File: src/rtl/julia_pkg.sv
// Shared defaults, dispatch state encoding and helpers for the Julia
// master/slave demo.
package julia_pkg;

  localparam int unsigned NUM_WRK_DEF = 16;
  localparam int unsigned X_RES_DEF   = 640;
  localparam int unsigned Y_RES_DEF   = 480;
  localparam int unsigned XW_DEF      = 10;
  localparam int unsigned YW_DEF      = 9;

  // Widest worker vector the one-hot helper accepts; narrower masks are zero-extended.
  localparam int unsigned MAX_WRK = 64;

  typedef enum logic [1:0] {
    IDLE,
    SCAN,
    DONE
  } disp_state_t;

  function automatic logic is_onehot(input logic [MAX_WRK-1:0] v);
    return (v != '0) && ((v & (v - MAX_WRK'(1))) == '0);
  endfunction

endpackage

File: src/rtl/raster_cnt.sv
// Raster-order pixel coordinate counter with a last-pixel flag.
module raster_cnt
  import julia_pkg::*;
#(
  parameter int unsigned X_RES = X_RES_DEF,
  parameter int unsigned Y_RES = Y_RES_DEF,
  parameter int unsigned XW    = XW_DEF,
  parameter int unsigned YW    = YW_DEF
) (
  input  logic          clk,
  input  logic          n_rst,
  input  logic          clr,
  input  logic          inc,
  output logic [XW-1:0] x,
  output logic [YW-1:0] y,
  output logic          last
);

  logic x_end;
  logic y_end;

  assign x_end = (x == XW'(X_RES - 1));
  assign y_end = (y == YW'(Y_RES - 1));
  assign last  = x_end && y_end;

  always_ff @(posedge clk or negedge n_rst) begin
    if (!n_rst) begin
      x <= '0;
      y <= '0;
    end else if (clr) begin
      x <= '0;
      y <= '0;
    end else if (inc) begin
      if (x_end) begin
        x <= '0;
        y <= y_end ? '0 : y + YW'(1);
      end else begin
        x <= x + XW'(1);
      end
    end
  end

endmodule

File: src/rtl/job_dispatch.sv
// Hands raster pixels to idle Julia workers selected by mask_gen's rotating
// one-hot mask; one job per cycle at most.
module job_dispatch
  import julia_pkg::*;
#(
  parameter int unsigned NUM_WRK = NUM_WRK_DEF,
  parameter int unsigned X_RES   = X_RES_DEF,
  parameter int unsigned Y_RES   = Y_RES_DEF,
  parameter int unsigned XW      = XW_DEF,
  parameter int unsigned YW      = YW_DEF
) (
  input  logic               clk,
  input  logic               n_rst,
  input  logic               start,
  input  logic [NUM_WRK-1:0] mask,
  input  logic [NUM_WRK-1:0] wrk_busy,
  output logic               shift_enable,
  output logic [NUM_WRK-1:0] job_valid,
  output logic [XW-1:0]      job_x,
  output logic [YW-1:0]      job_y,
  output logic               frame_busy,
  output logic               frame_done,
  output logic               mask_err
);

  disp_state_t   state;
  logic [XW-1:0] x;
  logic [YW-1:0] y;
  logic          last;
  logic          mask_ok;
  logic          hit;
  logic          clr;

  assign mask_ok      = is_onehot(MAX_WRK'(mask));
  assign hit          = (state == SCAN) && mask_ok && (|(mask & ~wrk_busy));
  assign clr          = (state == IDLE) && start;
  assign shift_enable = (state == SCAN);
  assign frame_busy   = (state != IDLE);

  raster_cnt #(
    .X_RES(X_RES),
    .Y_RES(Y_RES),
    .XW   (XW),
    .YW   (YW)
  ) u_raster_cnt (
    .clk  (clk),
    .n_rst(n_rst),
    .clr  (clr),
    .inc  (hit),
    .x    (x),
    .y    (y),
    .last (last)
  );

  always_ff @(posedge clk or negedge n_rst) begin
    if (!n_rst) begin
      state      <= IDLE;
      job_valid  <= '0;
      job_x      <= '0;
      job_y      <= '0;
      frame_done <= 1'b0;
      mask_err   <= 1'b0;
    end else begin
      job_valid  <= '0;
      frame_done <= 1'b0;
      unique case (state)
        IDLE: begin
          if (start) begin
            mask_err <= 1'b0;
            state    <= SCAN;
          end
        end
        SCAN: begin
          if (!mask_ok) mask_err <= 1'b1;
          if (hit) begin
            job_valid <= mask;
            job_x     <= x;
            job_y     <= y;
            if (last) state <= DONE;
          end
        end
        DONE: begin
          frame_done <= 1'b1;
          state      <= IDLE;
        end
        default: state <= IDLE;
      endcase
    end
  end

endmodule

File: config.mk
export PLATFORM = ihp-sg13g2
export DESIGN_NAME = job_dispatch
export DESIGN_NICKNAME = d
export VERILOG_FILES = /design/src/rtl/julia_pkg.sv /design/src/rtl/raster_cnt.sv /design/src/rtl/job_dispatch.sv
export SDC_FILE = /design/constraint.sdc
export NUM_CORES = 1
export LEC_CHECK = 0
export BUFFER_PORTS_ARGS = -buffer_cell sg13g2_buf_2
export CAP_MARGIN = 30
export CORE_MARGIN = 24
export CORE_UTILIZATION = 47
export CTS_CLUSTER_DIAMETER = 50
export DETAILED_ROUTE_END_ITERATION = 10
export HOLD_SLACK_MARGIN = 0.05
export PLACE_DENSITY = 0.72
export SYNTH_ARGS = -nofsm -noshare
export SYNTH_HDL_FRONTEND = slang
export SYNTH_SLANG_ARGS = --single-unit
File: constraint.sdc
create_clock -name clk -period 3.1 [get_ports clk]
set_input_delay 0.93 -clock clk [delete_from_list [all_inputs] [get_ports clk]]
set_output_delay 0.93 -clock clk [all_outputs]
set_load 0.02 [all_outputs]
Word level (Yosys, flattened, before mapping)
Cells that the tools add are included.
- add/subtract/negate cells: 3
- multipliers: 0
- divide/modulo/power cells: 0
- order comparisons: 0
- equality and inequality tests: 8
- shift-type cells: 0
- muxes and demuxes: 17
- bitwise logic cells: 3
- reduce and logical (&&, ||, !) cells: 17
- operators by type and width (kind ; number):
    16-bit by 64-bit AND with 64-bit output ; 1
    64-bit logical NOT ; 1
    9-bit two-way mux ; 4
    16-bit two-way mux ; 2
    10-bit two-way mux ; 3
    16-bit by 1-bit subtractor with 17-bit output (second input constant) ; 1
    16-bit AND ; 1
    16-bit inverter ; 1
    16-bit nonzero test ; 1
    16-bit OR reduction ; 1
    10-bit by 1-bit adder with 10-bit output (second input constant) ; 1
    10-bit == test (second input constant) ; 1
    9-bit by 1-bit adder with 9-bit output (second input constant) ; 1
    9-bit == test (second input constant) ; 1
    2-bit nonzero test ; 4
    2-bit two-way mux ; 3
    3-bit AND reduction ; 2
    1-bit logical AND ; 5
    2-bit by 1-bit inequality test with 1-bit output (second input constant) ; 2
    2-bit inequality test (second input constant) ; 2
    2-bit one-hot mux with 2 select lines ; 1
    2-bit AND reduction ; 2
    1-bit two-way mux ; 3
    2-bit by 1-bit == test with 1-bit output (second input constant) ; 1
    3 further kinds ; 3
- register bits after elaboration: 58
- bits in latches: 0
- RAM bits: 0
- ROM bits: 0
- input bits: 35
- output and inout bits: 39
- logic and storage cells: 56
- memories kept: 0

Logic depth before layout (Yosys ltp)
Gate-level depths: netlist of run 1.
- word-level depth: 8
- depth in mapped cells: 9
- gate-level depth less buffers: 7

Modules after synthesis
Synthesis of run 1 repeated with hierarchy kept, for this count alone.
- cells, all modules: 263
- area, all modules: 5073.1 um^2
- by module, submodules not included (module ; times used ; cells an instance ; area each (um^2) ; seq. area each (um^2)):
    job_dispatch ; 1 ; 149 ; 3211.5 ; 1910.6
    raster_cnt ; 1 ; 114 ; 1861.6 ; 930.8

Worst setup path after synthesis of run 1
Ideal clock, no wire load.
- kind: input -> register
- from: input mask[4]
- to: register u_raster_cnt.y[8]
- library setup time: 0.138 ns
- arrival: 2.180 ns
- data required time: 2.962 ns
- setup slack: 0.782 ns
- cell stages on the path: 8
- buffers on the path: 2
- cells stage by stage: or4_1 > nor4_2 > mux2_2 > a221oi_1 > buf_8 > buf_8 > nand4_1 > a221oi_1
- cells in the longest elaborated chain, start to end: 8
- elaborated cells between the ends (all ways): 11
- classes of those cells: add/sub (1); bitwise (2); reduce/logical (8)
- ends and longest elaborated chain (item ; line ; RTL):
    start: declaration ; job_dispatch.sv:15 ; input logic [NUM_WRK-1:0] mask,
    16-bit by 1-bit subtractor with 17-bit output ; julia_pkg.sv:21 ; return (v != '0) && ((v & (v - MAX_WRK'(1))) == '0);
    16-bit by 64-bit AND with 64-bit output ; julia_pkg.sv:21 ;
    64-bit logical NOT ; julia_pkg.sv:21 ;
    1-bit logical AND ; julia_pkg.sv:21 ;
    1-bit logical AND ; job_dispatch.sv:35 ; assign hit = (state == SCAN) && mask_ok && (|(mask & ~wrk_busy));
    1-bit logical AND * ; job_dispatch.sv:35 ;
    2-bit nonzero test (no source line) * ; -- ;
    2-bit AND reduction (no source line) * ; -- ;
    end signal: assignment ; raster_cnt.sv:36 ; y <= y_end ? '0 : y + YW'(1);
    end: declaration ; raster_cnt.sv:15 ; output logic [YW-1:0] y,
Mark *: on every way between the ends. The rest lies on a longest branch, timed or not.
A chain may end at the register's enable or synchronous reset.

Worst setup path in the final report of run 1
- from: input mask[5]
- to: register u_raster_cnt.x[9]
- cells in the longest elaborated chain, start to end: 7
- elaborated cells between the ends (all ways): 10
- classes of those cells: add/sub (1); bitwise (2); reduce/logical (7)
- ends and longest elaborated chain (item ; line ; RTL):
    16-bit by 1-bit subtractor with 17-bit output ; julia_pkg.sv:21 ;
    16-bit by 64-bit AND with 64-bit output ; julia_pkg.sv:21 ;
    64-bit logical NOT ; julia_pkg.sv:21 ;
    1-bit logical AND ; julia_pkg.sv:21 ;
    1-bit logical AND ; job_dispatch.sv:35 ;
    1-bit logical AND * ; job_dispatch.sv:35 ;
    2-bit nonzero test (no source line) * ; -- ;
    end signal: assignment ; raster_cnt.sv:38 ; x <= x + XW'(1);
    end: declaration ; raster_cnt.sv:14 ; output logic [XW-1:0] x,
Marked as above.

==> results of run 1 <==
[through the flow]
step	worst slack [ns]	instances	area [sq um]	utilization
4_1_cts	0.761	386	6320	0.589
3_5_place_dp	0.416	363	5890	0.549
5_1_grt	0.590	386	6320	0.589
3_3_place_gp	0.487	363	5890	0.549
6_report	0.721	386	6320	0.589
2_1_floorplan	0.782	278	5220	-
[synthesized netlist by cell type, drive strengths merged]
cell type / count / share of area
and2: 33 / 0.057
or4: 3 / 0.0083
nor4: 6 / 0.015
and3: 3 / 0.0073
nand3: 15 / 0.026
mux2: 31 / 0.11
a21oi: 3 / 0.0052
nor2: 23 / 0.032
nor3: 9 / 0.016
nand2: 8 / 0.012
inv: 14 / 0.015
and4: 6 / 0.017
nand4: 9 / 0.019
nand2b: 4 / 0.0070
a21o: 4 / 0.0097
dfrbpq: 58 / 0.54
nor2b: 20 / 0.035
or2: 1 / 0.0017
a221oi: 6 / 0.017
o21ai: 9 / 0.016
or3: 1 / 0.0024
buf: 12 / 0.031
[per-layer routing]
metal   track usage  share of wire  vias to the layer above  wire (um)
Metal2        0.151           0.50                     1059       5170
Metal4      0.00115          0.025                        0        263
Metal3        0.105           0.48                       39       4920
Metal5            0              0                        -          0
Metal1            -              -                     1230          -
[path summary, 6_finish.rpt]
kind	startpoint	endpoint	slack [ns]
min in group asynchronous	n_rst	job_y[6]	0.79
hold / removal	state[0]	frame_done	0.26
setup / recovery	mask[5]	u_raster_cnt.x[9]	0.72
hold reg to reg	state[0]	frame_done	0.26
setup reg to reg	state[1]	u_raster_cnt.x[9]	1.39
max in group asynchronous	n_rst	job_valid[15]	1.62
[critical path: cells and delay by family]
family,cells,cell delay (ns)
simple gates,3,0.51
buf+inv,3,0.49
compound gates,2,0.43
mux,1,0.21
[cell type report]
type	instances	area, sq um
timing repair buffer	97	836
fill	573	4410
clock buffer	17	392
multi-input combinational	194	2140
sequential	58	2840
inverter	14	76.2
clock inverter	6	32.7
[registers in the layout (all words and copies together) (netlist names)]
signal and flops:
job_valid 16, job_y 9, frame_done 1, state 2, u_raster_cnt.x 10, u_raster_cnt.y 9
mask_err 1, job_x 10
[kinds of logic after synthesis]
family | share of synthesized area
buffers and inverters | 0.0452
multiplexers | 0.108
flip-flops | 0.545
AND/OR/NAND/NOR | 0.255
AO/OA/AOI/OAI | 0.0473
[power breakdown]
| group | switching [mW] | internal [mW] |
|---|---|---|
| registers | 0.000137 | 0.993 |
| clock network | 0.214 | 0.393 |
| logic | 0.0273 | 0.0223 |
==> metrics.yaml, run 1 <==
grt_overflow: 0
start_kind: "primary input"
p_leak_nw: 313
area_growth_pct: 21.1
cts_buffer_depth: 2
clock_skew_ns: 0.00413
grt_antenna_before_repair: 0
syn-cell-area_sq_um: 5220
syn_inst: 278
whs_path_depth: 1
hp-class: "reg2reg"
ys_types: 28
clockRootBuffer: "buf_4"
critPathCaptureType: "flop"
slew_violations: 0
rsz0062_at_grt: "false"
routed_wl_um: 10400
ff2ff_path_depth: 9
drt_pass1_iterations: 4
layout-drive-gt1-share: 0.241
final_cell_mix: "buf_2, dfrbpq_1, and2_1, mux2_1, buf_1"
crit_top_cell: "buf_1"
cts_resized: 0
cp_cell_sequence: "buf_2 > or4_1 > nor4_2 > mux2_2 > a221oi_1 > buf_1 > buf_1 > a21o_1 > nand4_1"
outcome: "complete, but fails checks"
die_h_um: 153
taps: 0
htreeDepth: 4
io_buffers: 73
p_per_area_nw_per_um2: 261
finalHoldViolCount: 0
grt_pass1_wl_um: 16500
max_freq_mhz: 420
place.gp.congestion: 0.575
fin_nets: 417
vias_per_cell: 6.03
crit_arrival_ns: 2.57
worst_slew_pin_slew_ns: 0.322
max_stage_delay_ns: 0.28
drt_iter0_markers: 144
finalSetupViolations: 0
period_share: 0.767
clock_latency_ns: 0.33
grtUsageTotal: 0.0630
cts_buffers: 17
ir_drop_uv: 3340
clock_sinks: 58
critPathKind: "in2reg"
ys_seq_area_frac: 0.545
fin_crit_ns: 2.38
antennaDiodeCount: 0
cap_violations: 0
hold-worst-slack_ns: 0.256
crit_fanout: 8
avgSynthCellArea_sq_um: 18.8
final_common_cell: "buf_2"
io_pins: 74
fp-row-count: 27
crit_slowest_cell: "a221oi_1"
via_count: 2328
worst_ep_required_time_ns: 3.29
setup_tns_ns: 0
antenna_left: 0
postCtsSetupRepairBufs: 0
dieArea_sq_um: 23500
grt_pass1_vias: 2475
coreArea_sq_um: 10700
avgRoutedWirePerCell_um: 26.8
yosys_register_bits: 58
initial_core_util: 0.486
dp_hpwl_um: 8260
power_mw: 1.65
synth_fp_nets: 313
cts_hold_buf: 0
dieWidth_um: 153
drc: 0
grt_max_degree: 17
violations: "fanout limit"
drv_fanout: 1
ys_warn_count: 1
cts_tree: "built"
maxSlewHeadroom: 0.871
clk_pin_slew_ns: 0.03
Note: power is estimated with default switching activity, not from simulation.
==> run 2, diff against run 1 <==
==> constraint.sdc (replaced) <==
create_clock -name clk -period 2.5 [get_ports clk]
set_input_delay 0.75 -clock clk [delete_from_list [all_inputs] [get_ports clk]]
set_output_delay 0.75 -clock clk [all_outputs]
set_load 0.02 [all_outputs]
==> run 2 against run 1 <==
The flow still finishes with violations (fanout limit). Clock skew about the same. Sequential share of layout area down 0.22 points. Hold slack better by 0.0094 ns. First-iteration DRC count down 6.3%. Wire length down 0.75%. Critical path depth up 1. Final area up 0.49%. Sequential cell count unchanged. Global-route usage about the same. Via count unchanged. Non-clock buffer count up 3. Largest power group unchanged.
==> metrics.yaml, run 2 (synthesis gave the netlist of run 1 again) <==
p_clk_frac: 0.369  # was 0.368
grt_antenna_before_repair: 0  # unchanged
outcome: "complete, but fails checks"  # unchanged
critPathCaptureType: "flop"  # unchanged
dieWidth_um: 153  # unchanged
crit_fanout: 7  # was 8
slew_violations: 0  # unchanged
routed_wl_um: 10300  # was 10,400 um
cell_internal_pwr_mw: 1.75  # was 1.41 mW
dp_cells: 366  # was 363
design_area_sq_um: 6350  # was 6320 sq um
dp_hpwl_um: 8130  # was 8260 um
cts_hold_buf: 0  # unchanged
fin_ws_ns: 0.446  # was 0.721 ns
avgRoutedWirePerCell_um: 26.4  # was 26.8 um
finalSetupViolations: 0  # unchanged
reg_top3: "job_valid x16, job_x x10, u_raster_cnt.x x10"  # unchanged
instances_no_fill: 389  # was 386
crit_top_cell: "buf_1"  # unchanged
drv_fanout: 1  # unchanged
drt_pass1_iterations: 4  # unchanged
grt_max_degree: 17  # unchanged
crit_buf_inv: 4  # was 3
largest_register_ffs: 16  # unchanged
io_pins: 74  # unchanged
start_kind: "primary input"  # unchanged
crit_arrival_ns: 2.27  # was 2.57 ns
cts_resized: 0  # unchanged
io_buffers: 73  # unchanged
crit_slowest_cell: "or4_1"  # was a221oi_1
clock_sinks: 58  # unchanged
antenna_left: 0  # unchanged
clock_latency_ns: 0.33  # about the same
maxSlewHeadroom: 0.883  # was 0.871
fin_crit_ns: 2.05
via_count: 2328  # unchanged
rsz0062_at_grt: "false"  # unchanged
cts_buffers: 17  # unchanged
postCtsSetupRepairBufs: 0  # unchanged
critPathKind: "in2reg"  # unchanged
area_growth_pct: 21.7  # was 21.1%
coreArea_sq_um: 10700  # unchanged
place_area_sq_um: 5920  # was 5890 sq um
period_share: 0.821
final_cell_mix: "buf_2, dfrbpq_1, and2_1, mux2_1, buf_1"  # unchanged
power_mw: 2.05  # was 1.65 mW
grtUsageTotal: 0.0628  # was 0.0630
p_sw_mw: 0.303  # was 0.242 mW
ir_drop_uv: 2630  # was 3340 uV
htreeDepth: 4  # unchanged
fin_nets: 420  # was 417
grt_overflow: 0  # unchanged
hold-worst-slack_ns: 0.266  # was 0.256 ns
grt_pass1_wl_um: 16300  # was 16,500 um
place_ws_ns: 0.127  # was 0.416 ns
seqPwrFrac: 0.601  # was 0.602
max_stage_delay_ns: 0.23  # was 0.28 ns
regMostFlops: "job_valid"  # unchanged
drc: 0  # unchanged
initial_core_util: 0.486  # unchanged
final_common_cell: "buf_2"  # unchanged
p_per_area_nw_per_um2: 323  # was 261 nW/um^2
die_h_um: 153  # unchanged
antennaDiodeCount: 0  # unchanged
worst_slew_pin_slew_ns: 0.294  # was 0.322 ns
drt_iter0_markers: 135  # was 144
violations: "fanout limit"  # unchanged
cap_violations: 0  # unchanged
final_util: 0.592  # was 0.589
finalHoldViolCount: 0  # unchanged
setup_tns_ns: 0  # unchanged
dieArea_sq_um: 23500  # unchanged
clockRootBuffer: "buf_4"  # unchanged
max_freq_mhz: 487
vias_per_cell: 5.98  # was 6.03
layout-drive-gt1-share: 0.244  # was 0.241
taps: 0  # unchanged
cp_cell_sequence: "buf_2 > or4_1 > nor4_2 > mux2_2 > a221oi_1 > buf_1 > buf_1 > buf_1 > nand3_1 > mux2_1"  # was buf_2 > or4_1 > nor4_2 > mux2_2 > a221oi_1 > buf_1 > buf_1 > a21o_1 > nand4_1
worst_ep_required_time_ns: 2.71  # was 3.29 ns
sw_frac_of_total: 0.148  # was 0.146
cts_buffer_depth: 2  # unchanged
clk_pin_slew_ns: 0.03  # about the same
cts_tree: "built"  # unchanged
place.gp.congestion: 0.568  # was 0.575
hp-class: "reg2reg"  # unchanged
comb_power_share: 0.030  # about the same
grt_pass1_vias: 2474  # was 2,475
p_leak_nw: 313  # about the same
crit_family: "buffers and inverters"  # was simple AND/OR/NAND/NOR gates
fp-row-count: 27  # unchanged
clock_skew_ns: 0.00414  # was 0.00413 ns
[run 2: final timing paths]
path	startpoint	endpoint	slack (ns)	cells past startpoint
worst min-delay path	state[0]	frame_done	0.27	1
worst min register to register	state[0]	frame_done	0.27	1
worst max register to register	u_raster_cnt.x[1]	u_raster_cnt.y[3]	0.86	7
min in group asynchronous	n_rst	job_y[8]	0.65	1
max in group asynchronous	n_rst	job_valid[15]	1.34	3
worst max-delay path	mask[5]	u_raster_cnt.x[8]	0.45	10
[run 2: area by class of cell]
cell class	count	area, sq um
Fill cell	570	4380
Sequential cell	58	2840
Multi-Input combinational cell	194	2140
Timing Repair Buffer	100	867
Clock buffer	17	392
Inverter	14	76.2
Clock inverter	6	32.7
[run 2: routing by layer]
metal	global-route usage	routed length, um	vias to the layer above
Metal5	0	0	-
Metal4	0	84	0
Metal3	0.107	4990	31
Metal2	0.148	5200	1056
Metal1	-	-	1241
[run 2: worst register-to-register path: stages, from the launching register on]
cell      delay, ns
dfrbpq_1       0.24
and4_1         0.22
nand4_1        0.27
nor3_1         0.14
and2_1         0.19
buf_1          0.16
nand4_1        0.15
mux2_1         0.16
[run 2: power groups by stage]
stage | clock network [mW] | logic, mW | registers, mW
after floorplan | 0 | 0.0182 | 1.24
after global placement | 0 | 0.0601 | 1.24
after detailed placement | 0 | 0.0618 | 1.24
after CTS | 0.769 | 0.0621 | 1.23
after global routing | 0.816 | 0.0690 | 1.23
final | 0.756 | 0.0624 | 1.23
==> run 3, diff against run 2 <==
--- a/config.mk
+++ b/config.mk
@@ -12,7 +12,7 @@
 export CTS_CLUSTER_DIAMETER = 50
 export DETAILED_ROUTE_END_ITERATION = 10
 export HOLD_SLACK_MARGIN = 0.05
-export PLACE_DENSITY = 0.72
+export PLACE_DENSITY = 0.75
 export SYNTH_ARGS = -nofsm -noshare
 export SYNTH_HDL_FRONTEND = slang
 export SYNTH_SLANG_ARGS = --single-unit
==> constraint.sdc (replaced) <==
create_clock -name clk -period 1.72 [get_ports clk]
set_input_delay 0.516 -clock clk [delete_from_list [all_inputs] [get_ports clk]]
set_output_delay 0.516 -clock clk [all_outputs]
set_load 0.02 [all_outputs]
==> run 3 against run 2 <==
The flow still finishes with violations (fanout limit). Clock skew hardly changed. First-iteration DRC count is 13% higher. Count of clock-buffer cells in the layout stayed put. Die area stayed put. Critical endpoint is now u_raster_cnt.y[8]. Largest power group unchanged.
==> metrics.yaml, run 3 (synthesis gave the netlist of run 1 again) <==
fin_nets: 459  # was 420
final_util: 0.641  # was 0.592
finalHoldViolCount: 0  # unchanged
final_common_cell: "buf_2"  # unchanged
max_freq_mhz: 589
critPathLaunch: "mask[9]"  # was mask[5]
finalSetupViolations: 0  # unchanged
fin_crit_ns: 1.70
slew_violations: 0  # unchanged
p_leak_nw: 291  # was 313 nW
fp-row-count: 27  # unchanged
hp-class: "reg2reg"  # unchanged
maxSlewHeadroom: 0.910  # was 0.883
vias_per_cell: 5.65  # was 5.98
antennaDiodeCount: 0  # unchanged
htreeDepth: 4  # unchanged
dieWidth_um: 153  # unchanged
largest_register_ffs: 16  # unchanged
ff2ff_path_depth: 8  # was 7
worst-path-stages: 9  # was 10
crit_fanout: 7  # unchanged
worst_ep_required_time_ns: 1.91  # was 2.71 ns
clock_latency_ns: 0.33  # about the same
cp_cell_sequence: "buf_16 > or4_1 > nor4_2 > mux2_2 > a221oi_1 > buf_4 > buf_2 > nand4_1 > a221oi_1"  # was buf_2 > or4_1 > nor4_2 > mux2_2 > a221oi_1 > buf_1 > buf_1 > buf_1 > nand3_1 > mux2_1
cts_buffer_depth: 2  # unchanged
place_area_sq_um: 6310  # was 5920 sq um
crit_family: "simple AND/OR/NAND/NOR gates"  # was buffers and inverters
drt_iter0_markers: 152  # was 135
grt_overflow: 0  # unchanged
dieArea_sq_um: 23500  # unchanged
io_pins: 74  # unchanged
p_per_area_nw_per_um2: 436  # was 323 nW/um^2
design_area_sq_um: 6880  # was 6350 sq um
instances_no_fill: 428  # was 389
area_growth_pct: 31.9  # was 21.7%
critPathKind: "in2reg"  # unchanged
cts_hold_buf: 0  # unchanged
place_ws_ns: -0.326  # was 0.127 ns
crit_buf_inv: 3  # was 4
layout-drive-gt1-share: 0.266  # was 0.244
crit_arrival_ns: 1.89  # was 2.27 ns
highest_layer: "Metal4"  # unchanged
via_count: 2419  # was 2,328
taps: 0  # unchanged
io_buffers: 73  # unchanged
grtUsageTotal: 0.0652  # was 0.0628
cts_tree: "built"  # unchanged
crit_path_end: "u_raster_cnt.y[8]"  # was u_raster_cnt.x[8]
outcome: "complete, but fails checks"  # unchanged
grt_max_degree: 17  # unchanged
avgRoutedWirePerCell_um: 25.2  # was 26.4 um
grt_pass1_vias: 2591  # was 2,474
critPathCaptureType: "flop"  # unchanged
start_kind: "primary input"  # unchanged
drc: 0  # unchanged
clockRootBuffer: "buf_4"  # unchanged
reg_top3: "job_valid x16, job_x x10, u_raster_cnt.x x10"  # unchanged
max_stage_delay_ns: 0.23  # about the same
power_mw: 3.00  # was 2.05 mW
grt_pass1_wl_um: 17000  # was 16,300 um
cap_violations: 0  # unchanged
dp_cells: 404  # was 366
wl_metal3_um: 4910  # was 4990 um
ir_drop_uv: 3710  # was 2630 uV
cts_buffers: 17  # unchanged
coreArea_sq_um: 10700  # unchanged
die_h_um: 153  # unchanged
metal2Wirelength_um: 5670  # was 5200 um
drv_fanout: 1  # unchanged
nFillCells: 538  # was 570
r2r-start: "u_raster_cnt.x[1]"  # unchanged
dp_hpwl_um: 8500  # was 8130 um
routed_wl_um: 10800  # was 10,300 um
fin_ws_ns: 0.0215  # was 0.446 ns
clock_sinks: 58  # unchanged
dr_wl_metal4_um: 206  # was 84 um
crit_top_cell: "a221oi_1"  # was buf_1
rsz0062_at_grt: "true"  # was false
clk_pin_slew_ns: 0.03  # about the same
period_share: 0.988
rrSetupSlack_ns: 0.13  # was 0.86 ns
antenna_left: 0  # unchanged
drt_pass1_iterations: 4  # unchanged
clock_skew_ns: 0.00375  # was 0.00414 ns
final_cell_mix: "buf_2, dfrbpq_1, buf_1, and2_1, mux2_1"  # was buf_2, dfrbpq_1, and2_1, mux2_1, buf_1
worst_slew_pin_slew_ns: 0.227  # was 0.294 ns
place.gp.congestion: 0.559  # was 0.568
violations: "fanout limit"  # unchanged
reg2reg_to: "u_raster_cnt.y[8]"  # was u_raster_cnt.y[3]
crit_slowest_cell: "or4_1"  # unchanged
grt_antenna_before_repair: 0  # unchanged
regMostFlops: "job_valid"  # unchanged
initial_core_util: 0.486  # unchanged
-- run 3: changes by cell type in the layout (fill, tap and decap cells not counted) --
| cell | change |
|---|---|
| and2_1 | -1 |
| buf_1 | +24 |
| buf_2 | +2 |
| nor2_2 | +3 |
| buf_8 | +5 |
| and2_2 | +1 |
| nor2_1 | -3 |
| buf_4 | +5 |
| buf_16 | +3 |
-- run 3: report_power, final --
group | switching, mW | total, mW | internal, mW
combinational | 0.0544 | 0.110 | 0.0552
clock | 0.388 | 1.10 | 0.710
sequential | 0.000256 | 1.79 | 1.79
-- run 3: worst register-to-register path, delay by kind of cell, from the launching register on --
| kind | cells | stage delay [ns] |
|---|---|---|
| flip-flops | 1 | 0.24 |
| AO/OA/AOI/OAI | 1 | 0.16 |
| buffers and inverters | 2 | 0.20 |
| AND/OR/NAND/NOR | 5 | 0.86 |
-- run 3: final cells by class --
cell class,instances,area (sq um),area share
timing repair buffer,139,1390,0.201
sequential,58,2840,0.413
clock inverter,6,32.7,0.00475
multi-input combinational,194,2150,0.313
clock buffer,17,392,0.0570
inverter,14,76.2,0.0111
-- run 3: what timing repair did --
item,4_1_cts,5_1_grt
endpoints found under the setup margin,0,16
resized for setup,0,11
setup buffers,0,1
-- run 3: metal layers --
| layer | vias up | global-route usage |
|---|---|---|
| Metal4 | 0 | 0 |
| Metal1 | 1318 | - |
| Metal3 | 52 | 0.105 |
| Metal2 | 1049 | 0.162 |
| Metal5 | - | 0 |
-- run 3: per-stage QoR --
stage	hold slack [ns]	setup TNS, ns
detailed placement	0.256	-13.02
global route	0.298	-0.0746
finish	0.262	0
floorplan	0.240	-5.75
CTS	0.264	0
global placement	0.253	-11.59
-- run 3: how the worst min path moves through the flow --
stage | cells after the start | endpoint | startpoint | slack, ns
final | 1 | frame_done | state[0] | 0.26
after global routing | 1 | frame_done | state[0] | 0.30
after CTS | 1 | frame_done | state[0] | 0.26
after detailed placement | 1 | frame_done | state[0] | 0.26
after global placement | 1 | frame_done | state[0] | 0.25
after floorplan | 1 | frame_done | state[0] | 0.24
